===== src/rtl/scratchpad_controller_if.sv =====
// scratchpad_controller_if
//   Request/response bundle between the instruction decoder (master) and the
//   scratchpad controller (slave).
//   req_valid/req_ready  : request handshake, accepted when both are high
//   req_op               : 000 NOP, 001 LOAD, 010 STORE, 011 SWAP, 100 SETPTR, 101 CLEAR
//   req_use_ptr          : take the address from ptr instead of req_addr
//   req_addr, req_data   : explicit address / SETPTR value, and write data
//   rsp_valid, rsp_data  : one-cycle response pulse and held response data
//   ptr, busy            : current pointer value, and ~req_ready
interface scratchpad_controller_if #(
  parameter int DATA_WIDTH = 8,
  parameter int ADDR_BITS  = 4
);
  logic                  req_valid;
  logic                  req_ready;
  logic [2:0]            req_op;
  logic                  req_use_ptr;
  logic [ADDR_BITS-1:0]  req_addr;
  logic [DATA_WIDTH-1:0] req_data;
  logic                  rsp_valid;
  logic [DATA_WIDTH-1:0] rsp_data;
  logic [ADDR_BITS-1:0]  ptr;
  logic                  busy;

  modport master (
    output req_valid, req_op, req_use_ptr, req_addr, req_data,
    input  req_ready, rsp_valid, rsp_data, ptr, busy
  );

  modport slave (
    input  req_valid, req_op, req_use_ptr, req_addr, req_data,
    output req_ready, rsp_valid, rsp_data, ptr, busy
  );
endinterface


===== src/rtl/scratchpad_controller.sv =====
// scratchpad_controller
//   Single-port scratchpad RAM with a request/response front end, an
//   auto-incrementing address pointer, a two-cycle atomic swap and a
//   sequential whole-memory clear.
//   clock : rising-edge clock for all state
//   reset : synchronous, active-low
//   bus   : scratchpad_controller_if slave side (request, response, ptr, busy)
module scratchpad_controller #(
  parameter int DATA_WIDTH = 8,
  parameter int ADDR_BITS  = 4
) (
  input logic                    clock,
  input logic                    reset,
  scratchpad_controller_if.slave bus
);
  localparam int DEPTH = 2 ** ADDR_BITS;
  localparam logic [ADDR_BITS-1:0] LAST_ADDR = ADDR_BITS'(DEPTH - 1);

  localparam logic [2:0] OP_LOAD   = 3'b001;
  localparam logic [2:0] OP_STORE  = 3'b010;
  localparam logic [2:0] OP_SWAP   = 3'b011;
  localparam logic [2:0] OP_SETPTR = 3'b100;
  localparam logic [2:0] OP_CLEAR  = 3'b101;

  typedef enum logic [1:0] {IDLE, RMW, CLR} state_t;

  state_t state, state_next;

  logic [DATA_WIDTH-1:0] mem [DEPTH];

  logic [ADDR_BITS-1:0]  ptr_q;
  logic [ADDR_BITS-1:0]  clr_cnt;
  logic [ADDR_BITS-1:0]  swap_addr;
  logic [DATA_WIDTH-1:0] swap_old;
  logic [DATA_WIDTH-1:0] swap_data;
  logic                  rsp_valid_q;
  logic [DATA_WIDTH-1:0] rsp_data_q;

  logic                  ready;
  logic                  accept;
  logic                  ptr_op;
  logic [ADDR_BITS-1:0]  req_a;

  logic                  mem_we;
  logic [ADDR_BITS-1:0]  mem_waddr;
  logic [DATA_WIDTH-1:0] mem_wdata;

  assign ready  = (state == IDLE);
  assign accept = bus.req_valid && ready;
  assign req_a  = bus.req_use_ptr ? ptr_q : bus.req_addr;
  // Only memory-accessing ops advance the pointer.
  assign ptr_op = bus.req_use_ptr &&
                  ((bus.req_op == OP_LOAD) || (bus.req_op == OP_STORE) ||
                   (bus.req_op == OP_SWAP));

  assign bus.req_ready = ready;
  assign bus.busy      = ~ready;
  assign bus.rsp_valid = rsp_valid_q;
  assign bus.rsp_data  = rsp_data_q;
  assign bus.ptr       = ptr_q;

  // Next-state logic and the single RAM write port: STORE writes at accept,
  // SWAP writes one edge later from its latched copy, CLR sweeps zeros.
  always_comb begin
    state_next = state;
    mem_we     = 1'b0;
    mem_waddr  = req_a;
    mem_wdata  = bus.req_data;
    case (state)
      IDLE: begin
        if (accept) begin
          case (bus.req_op)
            OP_STORE: mem_we = 1'b1;
            OP_SWAP:  state_next = RMW;
            OP_CLEAR: state_next = CLR;
            default:  ;
          endcase
        end
      end
      RMW: begin
        mem_we     = 1'b1;
        mem_waddr  = swap_addr;
        mem_wdata  = swap_data;
        state_next = IDLE;
      end
      CLR: begin
        mem_we    = 1'b1;
        mem_waddr = clr_cnt;
        mem_wdata = '0;
        if (clr_cnt == LAST_ADDR) begin
          state_next = IDLE;
        end
      end
      default: state_next = IDLE;
    endcase
  end

  // RAM array has no reset; a reset edge suppresses any in-flight write so an
  // interrupted SWAP or CLEAR leaves untouched locations as they were.
  always_ff @(posedge clock) begin
    if (reset && mem_we) begin
      mem[mem_waddr] <= mem_wdata;
    end
  end

  // SWAP operands are captured at accept and consumed in RMW.
  always_ff @(posedge clock) begin
    if (accept && (bus.req_op == OP_SWAP)) begin
      swap_addr <= req_a;
      swap_old  <= mem[req_a];
      swap_data <= bus.req_data;
    end
  end

  // Control state, pointer, clear counter and the response register.
  always_ff @(posedge clock) begin
    if (!reset) begin
      state       <= IDLE;
      ptr_q       <= '0;
      clr_cnt     <= '0;
      rsp_valid_q <= 1'b0;
      rsp_data_q  <= '0;
    end else begin
      state       <= state_next;
      rsp_valid_q <= 1'b0;
      if (accept) begin
        case (bus.req_op)
          OP_LOAD: begin
            rsp_data_q  <= mem[req_a];
            rsp_valid_q <= 1'b1;
          end
          OP_SETPTR: ptr_q   <= bus.req_addr;
          OP_CLEAR:  clr_cnt <= '0;
          default:   ;
        endcase
        if (ptr_op) begin
          ptr_q <= ptr_q + 1'b1;
        end
      end
      if (state == RMW) begin
        rsp_data_q  <= swap_old;
        rsp_valid_q <= 1'b1;
      end
      if (state == CLR) begin
        clr_cnt <= clr_cnt + 1'b1;
        if (clr_cnt == LAST_ADDR) begin
          rsp_data_q  <= '0;
          rsp_valid_q <= 1'b1;
        end
      end
    end
  end
endmodule

===== src/flat_wrapper.sv =====
// flat-port wrapper written by rule: the top's interface ports become plain ports
module scratchpad_controller_flat 
#(
  parameter int DATA_WIDTH = 8,
  parameter int ADDR_BITS  = 4
)
  (clock, reset, bus_req_valid, bus_req_op, bus_req_use_ptr, bus_req_addr, bus_req_data, bus_req_ready, bus_rsp_valid, bus_rsp_data, bus_ptr, bus_busy);
  scratchpad_controller_if #(.DATA_WIDTH(DATA_WIDTH), .ADDR_BITS(ADDR_BITS)) bus_i ();
  input logic clock;
  input logic reset;
  input wire logic [$bits(bus_i.req_valid)-1:0] bus_req_valid;
  input wire logic [$bits(bus_i.req_op)-1:0] bus_req_op;
  input wire logic [$bits(bus_i.req_use_ptr)-1:0] bus_req_use_ptr;
  input wire logic [$bits(bus_i.req_addr)-1:0] bus_req_addr;
  input wire logic [$bits(bus_i.req_data)-1:0] bus_req_data;
  output wire logic [$bits(bus_i.req_ready)-1:0] bus_req_ready;
  output wire logic [$bits(bus_i.rsp_valid)-1:0] bus_rsp_valid;
  output wire logic [$bits(bus_i.rsp_data)-1:0] bus_rsp_data;
  output wire logic [$bits(bus_i.ptr)-1:0] bus_ptr;
  output wire logic [$bits(bus_i.busy)-1:0] bus_busy;
  assign bus_i.req_valid = bus_req_valid;
  assign bus_i.req_op = bus_req_op;
  assign bus_i.req_use_ptr = bus_req_use_ptr;
  assign bus_i.req_addr = bus_req_addr;
  assign bus_i.req_data = bus_req_data;
  assign bus_req_ready = bus_i.req_ready;
  assign bus_rsp_valid = bus_i.rsp_valid;
  assign bus_rsp_data = bus_i.rsp_data;
  assign bus_ptr = bus_i.ptr;
  assign bus_busy = bus_i.busy;
  scratchpad_controller #(.DATA_WIDTH(DATA_WIDTH), .ADDR_BITS(ADDR_BITS)) u_core (.clock(clock), .reset(reset), .bus(bus_i));
endmodule

===== config.mk =====
export PLATFORM = asap7
export DESIGN_NAME = scratchpad_controller_flat
export DESIGN_NICKNAME = d
export VERILOG_FILES = /design/src/rtl/scratchpad_controller_if.sv /design/src/rtl/scratchpad_controller.sv /design/src/flat_wrapper.sv
export SDC_FILE = /design/constraint.sdc
export NUM_CORES = 1
export LEC_CHECK = 0
export BUFFER_PORTS_ARGS = -buffer_cell BUFx2_ASAP7_75t_R
export CORE_ASPECT_RATIO = 1.25
export CORE_UTILIZATION = 60
export CORNER = BC
export CTS_BUF_LIST = BUFx8_ASAP7_75t_R
export DETAILED_ROUTE_END_ITERATION = 12
export MAX_ROUTING_LAYER = M5
export PLACE_DENSITY = 0.87
export RECOVER_POWER = 100
export SYNTH_ARGS = -nofsm -noshare
export SYNTH_HDL_FRONTEND = slang
export SYNTH_SLANG_ARGS = --single-unit

===== constraint.sdc =====
# times in ps, capacitances in fF
create_clock -name clock -period 310 [get_ports clock]
set_clock_uncertainty 15 [all_clocks]
set_input_delay 15.5 -clock clock [delete_from_list [all_inputs] [get_ports clock]]
set_output_delay 15.5 -clock clock [all_outputs]
set_load 1 [all_outputs]

==> results of run 1 <==
==> what timing repair did <==
action / in CTS / in global routing
setup buffers: 0 / 0
endpoints found under the hold margin: 49 / 0
hold buffers: 35 / 0
setup endpoints to repair: 0 / 0
gates resized for setup: 0 / 0
==> kinds of logic after synthesis <==
group / Yosys count / synth area share (%)
AO/OA/AOI/OAI: 323 / 29.9
AND/OR/NAND/NOR: 319 / 24.0
flip-flops: 167 / 40.0
buffers and inverters: 106 / 5.84
XOR/XNOR: 2 / 0.275
==> layer usage <==
layer | global-route usage (%) | share of wire [%] | wire length (µm)
M4 | 2.60 | 10 | 265
M3 | 26.6 | 53 | 1370
M6 | - | 0 | 0
M7 | - | 0 | 0
M2 | 27.0 | 34 | 881
M5 | 2.52 | 1.9 | 48
==> placed cells by master, fill, tap and decap left out, types with 26 or more instances in the layout <==
master	netlist	routed
AND3x1	74	74
NAND2x1	78	81
OA21x2	63	63
AO221x1	26	26
AO21x1	81	81
AOI21x1	93	93
BUFx2	45	74
AND2x2	111	111
DFFHQNx1	167	167
INVx1	43	45
==> path summary, 6_finish.rpt <==
path | from | end | slack, ps | cells past startpoint
hold / removal | bus_req_data[4] | u_core.swap_data[4]$_DFFE_PP_ | 3 | 5
hold reg to reg | u_core.mem[12][5]$_DFFE_PP_ | u_core.mem[12][5]$_DFFE_PP_ | 21 | 1
setup / recovery | u_core.state[1]$_SDFFE_PN0P_ | u_core.mem[12][7]$_DFFE_PP_ | 16 | 8
setup reg to reg | u_core.state[1]$_SDFFE_PN0P_ | u_core.mem[12][7]$_DFFE_PP_ | 16 | 8
==> through the flow <==
| stage | setup WS, ps | utilization [%] |
|---|---|---|
| after global placement | 21.8 | 62.6 |
| after floorplan | 57.6 | - |
| after global routing | 4.70 | 66.0 |
| after CTS | 21.8 | 66.2 |
| final | 16.5 | 66.0 |
| after detailed placement | 17.3 | 62.6 |
==> registers in the layout (all words and copies together) (netlist names) <==
signal / cells
u_core.mem: 128
u_core.bus.rsp_data: 8
u_core.swap_data: 8
u_core.bus.ptr: 4
u_core.bus.rsp_valid: 1
u_core.state: 2
u_core.swap_addr: 4
u_core.clr_cnt: 4
u_core.swap_old: 8
==> power groups by stage <==
stage | clock [µW] | sequential, µW | combinational [µW]
global placement | 0 | 1120 | 380
detailed placement | 0 | 1120 | 384
CTS | 619 | 1090 | 401
finish | 618 | 1090 | 404
floorplan | 0 | 1110 | 335
global route | 645 | 1100 | 419
==> worst max-delay path: stages (launching register included) <==
cell and delay, ps:
DFFHQNx1 68, INVx4 16, NAND2x1 33, OAI22x1 20
AOI21x1 12, BUFx2 35, AND2x2 31, NAND2x1 29
AOI21x1 16
==> cell type report <==
type                    count  area share (%)
clock inverters            14            1.10
multi-input cells         644            50.1
clock buffers              18            2.40
inverters                  48            1.68
repair buffers             86            5.00
flip-flops and latches    167            37.1
well taps                 116            2.58
==> cell usage after synthesis (all sizes together) (2+ instances only) <==
library cell | n | area (µm²)
DFFHQN | 167 | 48.7
AND2 | 111 | 9.71
AOI21 | 93 | 10.8
NAND2 | 84 | 7.70
AO21 | 82 | 7.19
AND3 | 74 | 6.47
OA21 | 63 | 6.43
BUF | 58 | 4.88
INV | 48 | 2.23
AO221 | 26 | 3.79
NOR2 | 19 | 1.72
OR3 | 17 | 1.49
AO32 | 13 | 1.52
AOI22 | 12 | 1.75
OA211 | 12 | 1.40
OAI22 | 9 | 1.31
AND4 | 5 | 0.510
AOI211 | 5 | 0.875
NAND3 | 4 | 1.17
AOI221 | 3 | 0.612
OR2 | 3 | 0.262
AO22 | 2 | 0.262
OAI21 | 2 | 0.233
==> results.py, run 1 <==
metrics = {
    "final_layout": {
        "final_cells": 1093,
        "num-nets-final": 983,
        "syn2layout_area_growth_pct": 7.76,
        "regArea_um2": 48.7,
        "fill_cells": 1013,
        "multi_input_area_um2": 65.8,
        "insertedDiodeCount": 0,
        "layout-drive-gt1-share_pct": 32.9,
        "final_cell_area_um2": 131,
    },
    "global_routing": {
        "grt-ovfl-total": 0,
        "grt_pass1_wl_um": 4040,
        "grt_max_degree": 65,
        "grtUsageTotal_pct": 15.8,
        "grt_pass1_vias": 7772,
    },
    "worst_setup_path": {
        "arrival_ps": 314,
        "path_max_fanout": 9,
        "cp-end-kind": "register",
        "critPathLaunchType": "register",
        "crit_required_ps": 331,
        "crit_type": "reg -> reg",
    },
    "floorplanning": {
        "ios": 34,
        "die_area_um2": 264,
        "rows": 58,
        "coreArea_um2": 199,
        "die_width_um": 14.7,
        "die_h_um": 17.9,
        "initial_utilization_pct": 61.3,
    },
    "cts": {
        "cts_made_buffers": 17,
        "ctsHtreeMaxLevel": 4,
        "cts.clk_slew.worst_paths_ps": 14,
        "cts_tree": "done",
        "cts_num_sinks": 167,
        "root_buffer": "BUFx8",
        "insertion_delay_ps": 49,
        "clk_path_buf_depth": 2,
    },
    "route": {
        "viasPerCell": 7.94,
        "drc": 0,
        "vias": 8677,
        "wire_per_inst_um": 2.34,
        "ant_nets": 0,
        "drt-pass1-iter-count": 4,
        "wirelength_um": 2560,
        "dr.first_iter.drc_count": 315,
    },
    "power": {
        "internal_power_uw": 1510,
        "max-vdd-ir-drop_mv": 5.09,
        "swShare_pct": 28.7,
        "p_switching_uw": 607,
        "p_seq_share_pct": 51.7,
        "power_frac_comb_pct": 19.1,
        "power.leakage_uw": 0.0867,
        "p_clk_share_pct": 29.2,
        "powerDensity_nw_per_um2": 16100,
        "total_power_uw": 2120,
    },
    "flow_run": {
        "maxCapViolCount": 0,
    },
    "placed_design": {
        "place.detailed.hpwl_um": 1810,
        "place_area_um2": 124,
        "dp_cells": 1026,
        "io_buffers": 33,
        "gp_congestion": 0.688,
    },
    "synth": {
        "syn_inst": 917,
        "synth.net_count": 936,
        "synth.cell_area_um2": 122,
        "syn_area_per_cell_um2": 0.133,
        "yosys_warnings": 1,
        "ys_seq_elements": 167,
        "ys_seq_area_share_pct": 40.0,
        "ys.flop_type": "DFFHQNx1",
        "yosysUniqueCellTypes": 35,
        "async_flop_share_pct": 0,
    },
    "sta": {
        "period_share_pct": 94.7,
        "rsz0062_at_grt": "false",
        "report.final.slew_viol_count": 0,
        "fmax_ghz": 3.41,
        "finalSetupViolCount": 0,
        "tns_ps": 0,
        "hold_slack_ps": 3.13,
        "tightest_slew_ps": 112,
        "hold_viol_final": 0,
        "slew_headroom_pct": 65.0,
        "layout_min_cycle_time_ps": 294,
    },
    "hold_path": {
        "hp-class": "in -> reg",
    },
    "run_status": {
        "status": "complete, no violations",
    },
}
Note: power is estimated with default switching activity, not from simulation.
==> run 2: changes to the inputs <==
--- a/config.mk
+++ b/config.mk
@@ -6,10 +6,11 @@
 export NUM_CORES = 1
 export LEC_CHECK = 0
 export BUFFER_PORTS_ARGS = -buffer_cell BUFx2_ASAP7_75t_R
+export CAP_MARGIN = 20
 export CORE_ASPECT_RATIO = 1.25
 export CORE_UTILIZATION = 60
 export CORNER = BC
-export CTS_BUF_LIST = BUFx8_ASAP7_75t_R
+export CTS_BUF_LIST = BUFx16f_ASAP7_75t_R
 export DETAILED_ROUTE_END_ITERATION = 12
 export MAX_ROUTING_LAYER = M5
 export PLACE_DENSITY = 0.87
@@ -17,3 +18,4 @@
 export SYNTH_ARGS = -nofsm -noshare
 export SYNTH_HDL_FRONTEND = slang
 export SYNTH_SLANG_ARGS = --single-unit
+export TNS_END_PERCENT = 30
==> run 2 against run 1 <==
  * First-iteration DRC count is 3.2% lower
  * Hold slack worse by 0.70 ps
  * Largest power group unchanged
  * Core utilization is 1.4 points higher
  * Via count is 0.66% higher
  * Flip-flop and latch count stayed put
  * Total power is 17% higher
  * Global-route usage is 0.29 points higher
  * Design area is 2.1% higher
  * Critical path depth stayed put
  * Routed wire length is 2.3% higher
  * Worst setup slack worse by 2.4 ps
  * Count of clock-buffer cells in the layout is 1 higher
==> results.py, run 2 (same netlist as run 1, synthesis figures left out) <==
metrics = {
    "worst_setup_path": {
        "path_max_fanout": 16,
        "cp-end-kind": "register",
        "r2r_start": "u_core.state[1]$_SDFFE_PN0P_",
        "path_delay_family": "simple AND/OR/NAND/NOR gates",
        "cp_cell_sequence": "INVx4, OR3x1, AND2x2, AOI221x1, AND3x1, BUFx2, NAND2x1, OA21x2",
        "cp.depth": 8,
        "r2r_end": "u_core.mem[13][7]$_DFFE_PP_",
        "critPathLaunchType": "register",
        "arrival_ps": 320,
        "reg2reg_slack_ps": 14,
        "startpoint": "u_core.state[1]$_SDFFE_PN0P_",
        "crit_buf_inv": 2,
        "crit_required_ps": 334,
        "crit_type": "reg -> reg",
        "reg2reg_depth": 8,
        "critical_path.endpoint": "u_core.mem[13][7]$_DFFE_PP_",
        "slowest_delay_ps": 65,
        "critical-path-slowest-cell": "DFFHQNx1",
    },
    "global_routing": {
        "grt_pass1_vias": 7833,
        "grt-ovfl-total": 0,
        "grt_max_degree": 65,
        "grt_pass1_wl_um": 4100,
        "grtUsageTotal_pct": 16.1,
    },
    "sta": {
        "finalSetupViolCount": 0,
        "slew_headroom_pct": 64.4,
        "layout_min_cycle_time_ps": 296,
        "period_share_pct": 95.5,
        "hold_viol_final": 0,
        "tns_ps": 0,
        "report.final.slew_viol_count": 0,
        "fmax_ghz": 3.38,
        "setup_ws_ps": 14.1,
        "tightest_slew_ps": 114,
        "rsz0062_at_grt": "false",
    },
    "final_layout": {
        "layout_common_cells": "DFFHQNx1, AND2x2, AOI21x1, NAND2x1, AO21x1",
        "layout-drive-gt1-share_pct": 32.7,
        "final_common_cell": "DFFHQNx1",
        "num-nets-final": 982,
        "syn2layout_area_growth_pct": 9.97,
        "largest_register_ffs": 128,
        "insertedDiodeCount": 0,
        "largest-register": "u_core.mem",
    },
    "cts": {
        "cts_num_sinks": 167,
        "cts_tree": "done",
        "ctsHtreeMaxLevel": 4,
        "cts.clk_slew.worst_paths_ps": 10,
        "cts_made_buffers": 17,
        "insertion_delay_ps": 50,
        "root_buffer": "BUFx16f",
        "clk_path_buf_depth": 2,
    },
    "hold_path": {
        "min_from": "bus_req_valid",
        "hp-class": "in -> reg",
    },
    "route": {
        "vias": 8734,
        "dr.first_iter.drc_count": 305,
        "ant_nets": 0,
        "wire_per_inst_um": 2.40,
        "drc": 0,
        "drt-pass1-iter-count": 7,
        "wirelength_um": 2620,
        "viasPerCell": 8.00,
    },
    "floorplanning": {
        "coreArea_um2": 199,
        "rows": 58,
        "ios": 34,
        "die_area_um2": 264,
        "initial_utilization_pct": 61.3,
        "die_h_um": 17.9,
        "die_width_um": 14.7,
    },
    "placed_design": {
        "pre_cts_ws_ps": 17.3,
        "io_buffers": 33,
        "gp_congestion": 0.688,
        "place.detailed.hpwl_um": 1810,
    },
    "power": {
        "powerDensity_nw_per_um2": 18400,
        "power.leakage_uw": 0.0899,
        "max-vdd-ir-drop_mv": 7.22,
    },
    "run_status": {
        "status": "complete, no violations",
    },
    "flow_run": {
        "maxCapViolCount": 0,
    },
}
-- run 2: cell types whose count changed in the layout (fill, tap and decap cells not counted), sizes merged --
cell,previous run,this run
INV,61,60
-- run 2: worst min path at each step --
stage,cells past startpoint,to
global route,4,u_core.state[1]$_SDFFE_PN0P_
CTS,4,u_core.state[1]$_SDFFE_PN0P_
global placement,2,u_core.swap_data[7]$_DFFE_PP_
detailed placement,2,u_core.swap_data[0]$_DFFE_PP_
floorplan,1,u_core.swap_data[6]$_DFFE_PP_
finish,4,u_core.state[1]$_SDFFE_PN0P_
-- run 2: layout make-up --
| type | instances | area [µm²] |
|---|---|---|
| flip-flops and latches | 167 | 48.7 |
| well taps | 116 | 3.38 |
| multi-input cells | 644 | 65.7 |
| repair buffers | 85 | 6.49 |
| inverters | 48 | 2.20 |
| clock buffers | 19 | 6.09 |
| fillers | 974 | 64.8 |
| clock inverters | 13 | 1.33 |
-- run 2: per-layer routing --
layer  wire length, µm  GRT usage [%]  part of all wire (%)
M2                 876           27.0                    33
M3                1390           26.7                    53
M4                 279           2.84                    11
M5                  77           3.40                   2.9
M6                   0              -                     0
M7                   0              -                     0
-- run 2: power by group --
group	switching (µW)	leakage, µW	internal [µW]
combinational	193	0.0600	211
clock	383	0.00701	584
sequential	86.4	0.0228	1010
total	662	0.0899	1800
-- run 2: worst min-delay path, stage by stage --
cell and delay (ps):
BUFx2 14, AND4x1 16, AO21x1 16, AND3x1 12
-- run 2: metrics by stage --
step / hold WS, ps / utilization (%) / cells / instance area, µm² / total power [µW]
global route: 0.788 / 67.4 / 1092 / 134 / 2510
finish: 2.43 / 67.4 / 1092 / 134 / 2470
CTS: 0.122 / 67.6 / 1092 / 134 / 2460
global placement: 19.2 / 62.6 / 1026 / 124 / 1500
detailed placement: 19.3 / 62.6 / 1026 / 124 / 1500
floorplan: 4.08 / - / 917 / 122 / 1450
-- run 2: timing repair --
item / in CTS / in global routing
setup buffers: 0 / 0
hold endpoints to repair: 37 / 0
hold buffers: 34 / 0
gates resized for setup: 0 / 0
==> run 3: changes to the inputs <==
==> constraint.sdc (replaced) <==
# times in ps, capacitances in fF
create_clock -name clock -period 340 [get_ports clock]
set_clock_uncertainty 15 [all_clocks]
set_input_delay 17 -clock clock [delete_from_list [all_inputs] [get_ports clock]]
set_output_delay 17 -clock clock [all_outputs]
set_load 1 [all_outputs]
==> run 3 against run 2 <==
  * Core utilization shrank 0.37 points
  * Hold slack gained 3.2 ps
  * Sequential power shrank 9%
  * Non-clock buffer count shrank 9
  * Sequential share of layout area grew 0.20 points
  * Die area is the same
  * Design area shrank 0.56%
  * Register-to-register slack gained 6 ps
  * Final cell count shrank 0.82%
==> results.py, run 3 (same netlist as run 1, synthesis figures left out) <==
metrics = {
    "cts": {
        "clk_path_buf_depth": 2,
        "cts.clk_slew.worst_paths_ps": 10,
        "cts_made_buffers": 17,
        "insertion_delay_ps": 49,
        "root_buffer": "BUFx16f",
        "cts_num_sinks": 167,
        "ctsHtreeMaxLevel": 4,
        "cts_tree": "done",
    },
    "worst_setup_path": {
        "crit_required_ps": 362,
        "crit_top_cell": "NAND2x1",
        "reg2reg_slack_ps": 20,
        "arrival_ps": 342,
        "path_max_fanout": 20,
        "slowest_delay_ps": 61,
        "cp_cell_sequence": "BUFx3, NAND2x1, OAI22x1, AO21x1, AND3x1, NAND2x1, OA21x2",
        "critPathLaunchType": "register",
        "crit_type": "reg -> reg",
        "critical-path-slowest-cell": "DFFHQNx1",
        "cp-end-kind": "register",
    },
    "sta": {
        "slew_headroom_pct": 62.8,
        "report.final.slew_viol_count": 0,
        "fmax_ghz": 3.12,
        "tightest_slew_ps": 119,
        "layout_min_cycle_time_ps": 320,
        "tns_ps": 0,
        "finalSetupViolCount": 0,
        "hold_viol_final": 0,
        "rsz0062_at_grt": "false",
        "period_share_pct": 94.2,
    },
    "run_status": {
        "status": "complete, no violations",
    },
    "floorplanning": {
        "ios": 34,
        "initial_utilization_pct": 61.3,
        "rows": 58,
        "die_width_um": 14.7,
        "coreArea_um2": 199,
        "die_area_um2": 264,
        "die_h_um": 17.9,
    },
    "placed_design": {
        "place.detailed.hpwl_um": 1770,
        "gp_congestion": 0.704,
        "io_buffers": 33,
    },
    "global_routing": {
        "grtUsageTotal_pct": 15.5,
        "grt_max_degree": 65,
        "grt_pass1_wl_um": 3950,
        "grt-ovfl-total": 0,
        "grt_pass1_vias": 7604,
    },
    "hold_path": {
        "hp-class": "in -> reg",
    },
    "final_layout": {
        "largest_register_ffs": 128,
        "layout_common_cells": "DFFHQNx1, AND2x2, AOI21x1, AO21x1, NAND2x1",
        "fill_cells": 939,
        "fin_util_pct": 67.0,
        "syn2layout_area_growth_pct": 9.36,
        "num-nets-final": 973,
        "largest-register": "u_core.mem",
        "final_common_cell": "DFFHQNx1",
        "layout-drive-gt1-share_pct": 32.3,
        "insertedDiodeCount": 0,
    },
    "route": {
        "dr.first_iter.drc_count": 310,
        "drc": 0,
        "wl_m3_um": 1380,
        "dr_wl_m4_um": 254,
        "drt-pass1-iter-count": 4,
        "vias": 8569,
        "viasPerCell": 7.91,
        "ant_nets": 0,
        "wire_per_inst_um": 2.34,
        "wl_m2_um": 853,
        "wirelength_um": 2540,
    },
    "flow_run": {
        "maxCapViolCount": 0,
    },
    "power": {
        "powerDensity_nw_per_um2": 16900,
        "max-vdd-ir-drop_mv": 7.66,
        "total_power_uw": 2250,
        "power.leakage_uw": 0.0895,
    },
}
run 3: cell types whose count changed in the layout (fill, tap and decap cells not counted), sizes merged:
cell / delta
INV: +1
CKINVDC: -1
BUF: -9
run 3: area by class of cell:
| type | instances | area, µm² | share of cell area (%) |
|---|---|---|---|
| well taps | 116 | 3.38 | 2.54 |
| multi-input cells | 644 | 65.9 | 49.5 |
| clock buffers | 19 | 6.09 | 4.58 |
| flip-flops and latches | 167 | 48.7 | 36.6 |
| inverters | 48 | 2.19 | 1.64 |
| repair buffers | 76 | 5.77 | 4.34 |
| clock inverters | 13 | 1.14 | 0.854 |
run 3: power breakdown:
group / internal (µW) / switching, µW / leakage (µW)
Sequential: 921 / 79.6 / 0.0228
Clock: 532 / 350 / 0.00705
Combinational: 190 / 175 / 0.0597
run 3: routing by layer:
layer  vias to the layer above  share of wire, %  global-route usage, %
M1                        3284                 -                      -
M2                        4723                34                   25.9
M3                         521                54                   26.5
M4                          41                10                   2.66
M5                           0               1.8                   2.25
M6                           0                 0                      -
M7                           -                 0                      -
run 3: worst paths after layout:
check	end	from	cells after the start
worst min-delay path	u_core.state[1]$_SDFFE_PN0P_	bus_req_valid	4
worst max register to register	u_core.mem[13][7]$_DFFE_PP_	u_core.state[0]$_SDFFE_PN0P_	7
worst max-delay path	u_core.mem[13][7]$_DFFE_PP_	u_core.state[0]$_SDFFE_PN0P_	7
worst min register to register	u_core.mem[4][7]$_DFFE_PP_	u_core.mem[4][7]$_DFFE_PP_	1
run 3: critical path, delay by kind of cell, from the launching register on:
family                 cells  cell delay [ps]
AO/OA/AOI/OAI              3               74
buffers and inverters      1               39
flip-flops                 1               61
AND/OR/NAND/NOR            3              112
run 3: what timing repair did:
action,CTS,global route
gates resized for setup,0,0
hold buffers,33,0
endpoints found under the hold margin,20,0
setup buffers,0,0
run 3: through the flow:
stage                     hold slack [ps]  worst slack (ps)  instance area (µm²)  std cells
final                                5.58              19.8                  133       1083
after global routing                 2.77              10.8                  133       1083
after CTS                            1.40              35.4                  133       1083
after detailed placement             20.5              32.8                  124       1018
after global placement               20.0              35.8                  124       1018
after floorplan                      5.58              87.6                  122        917
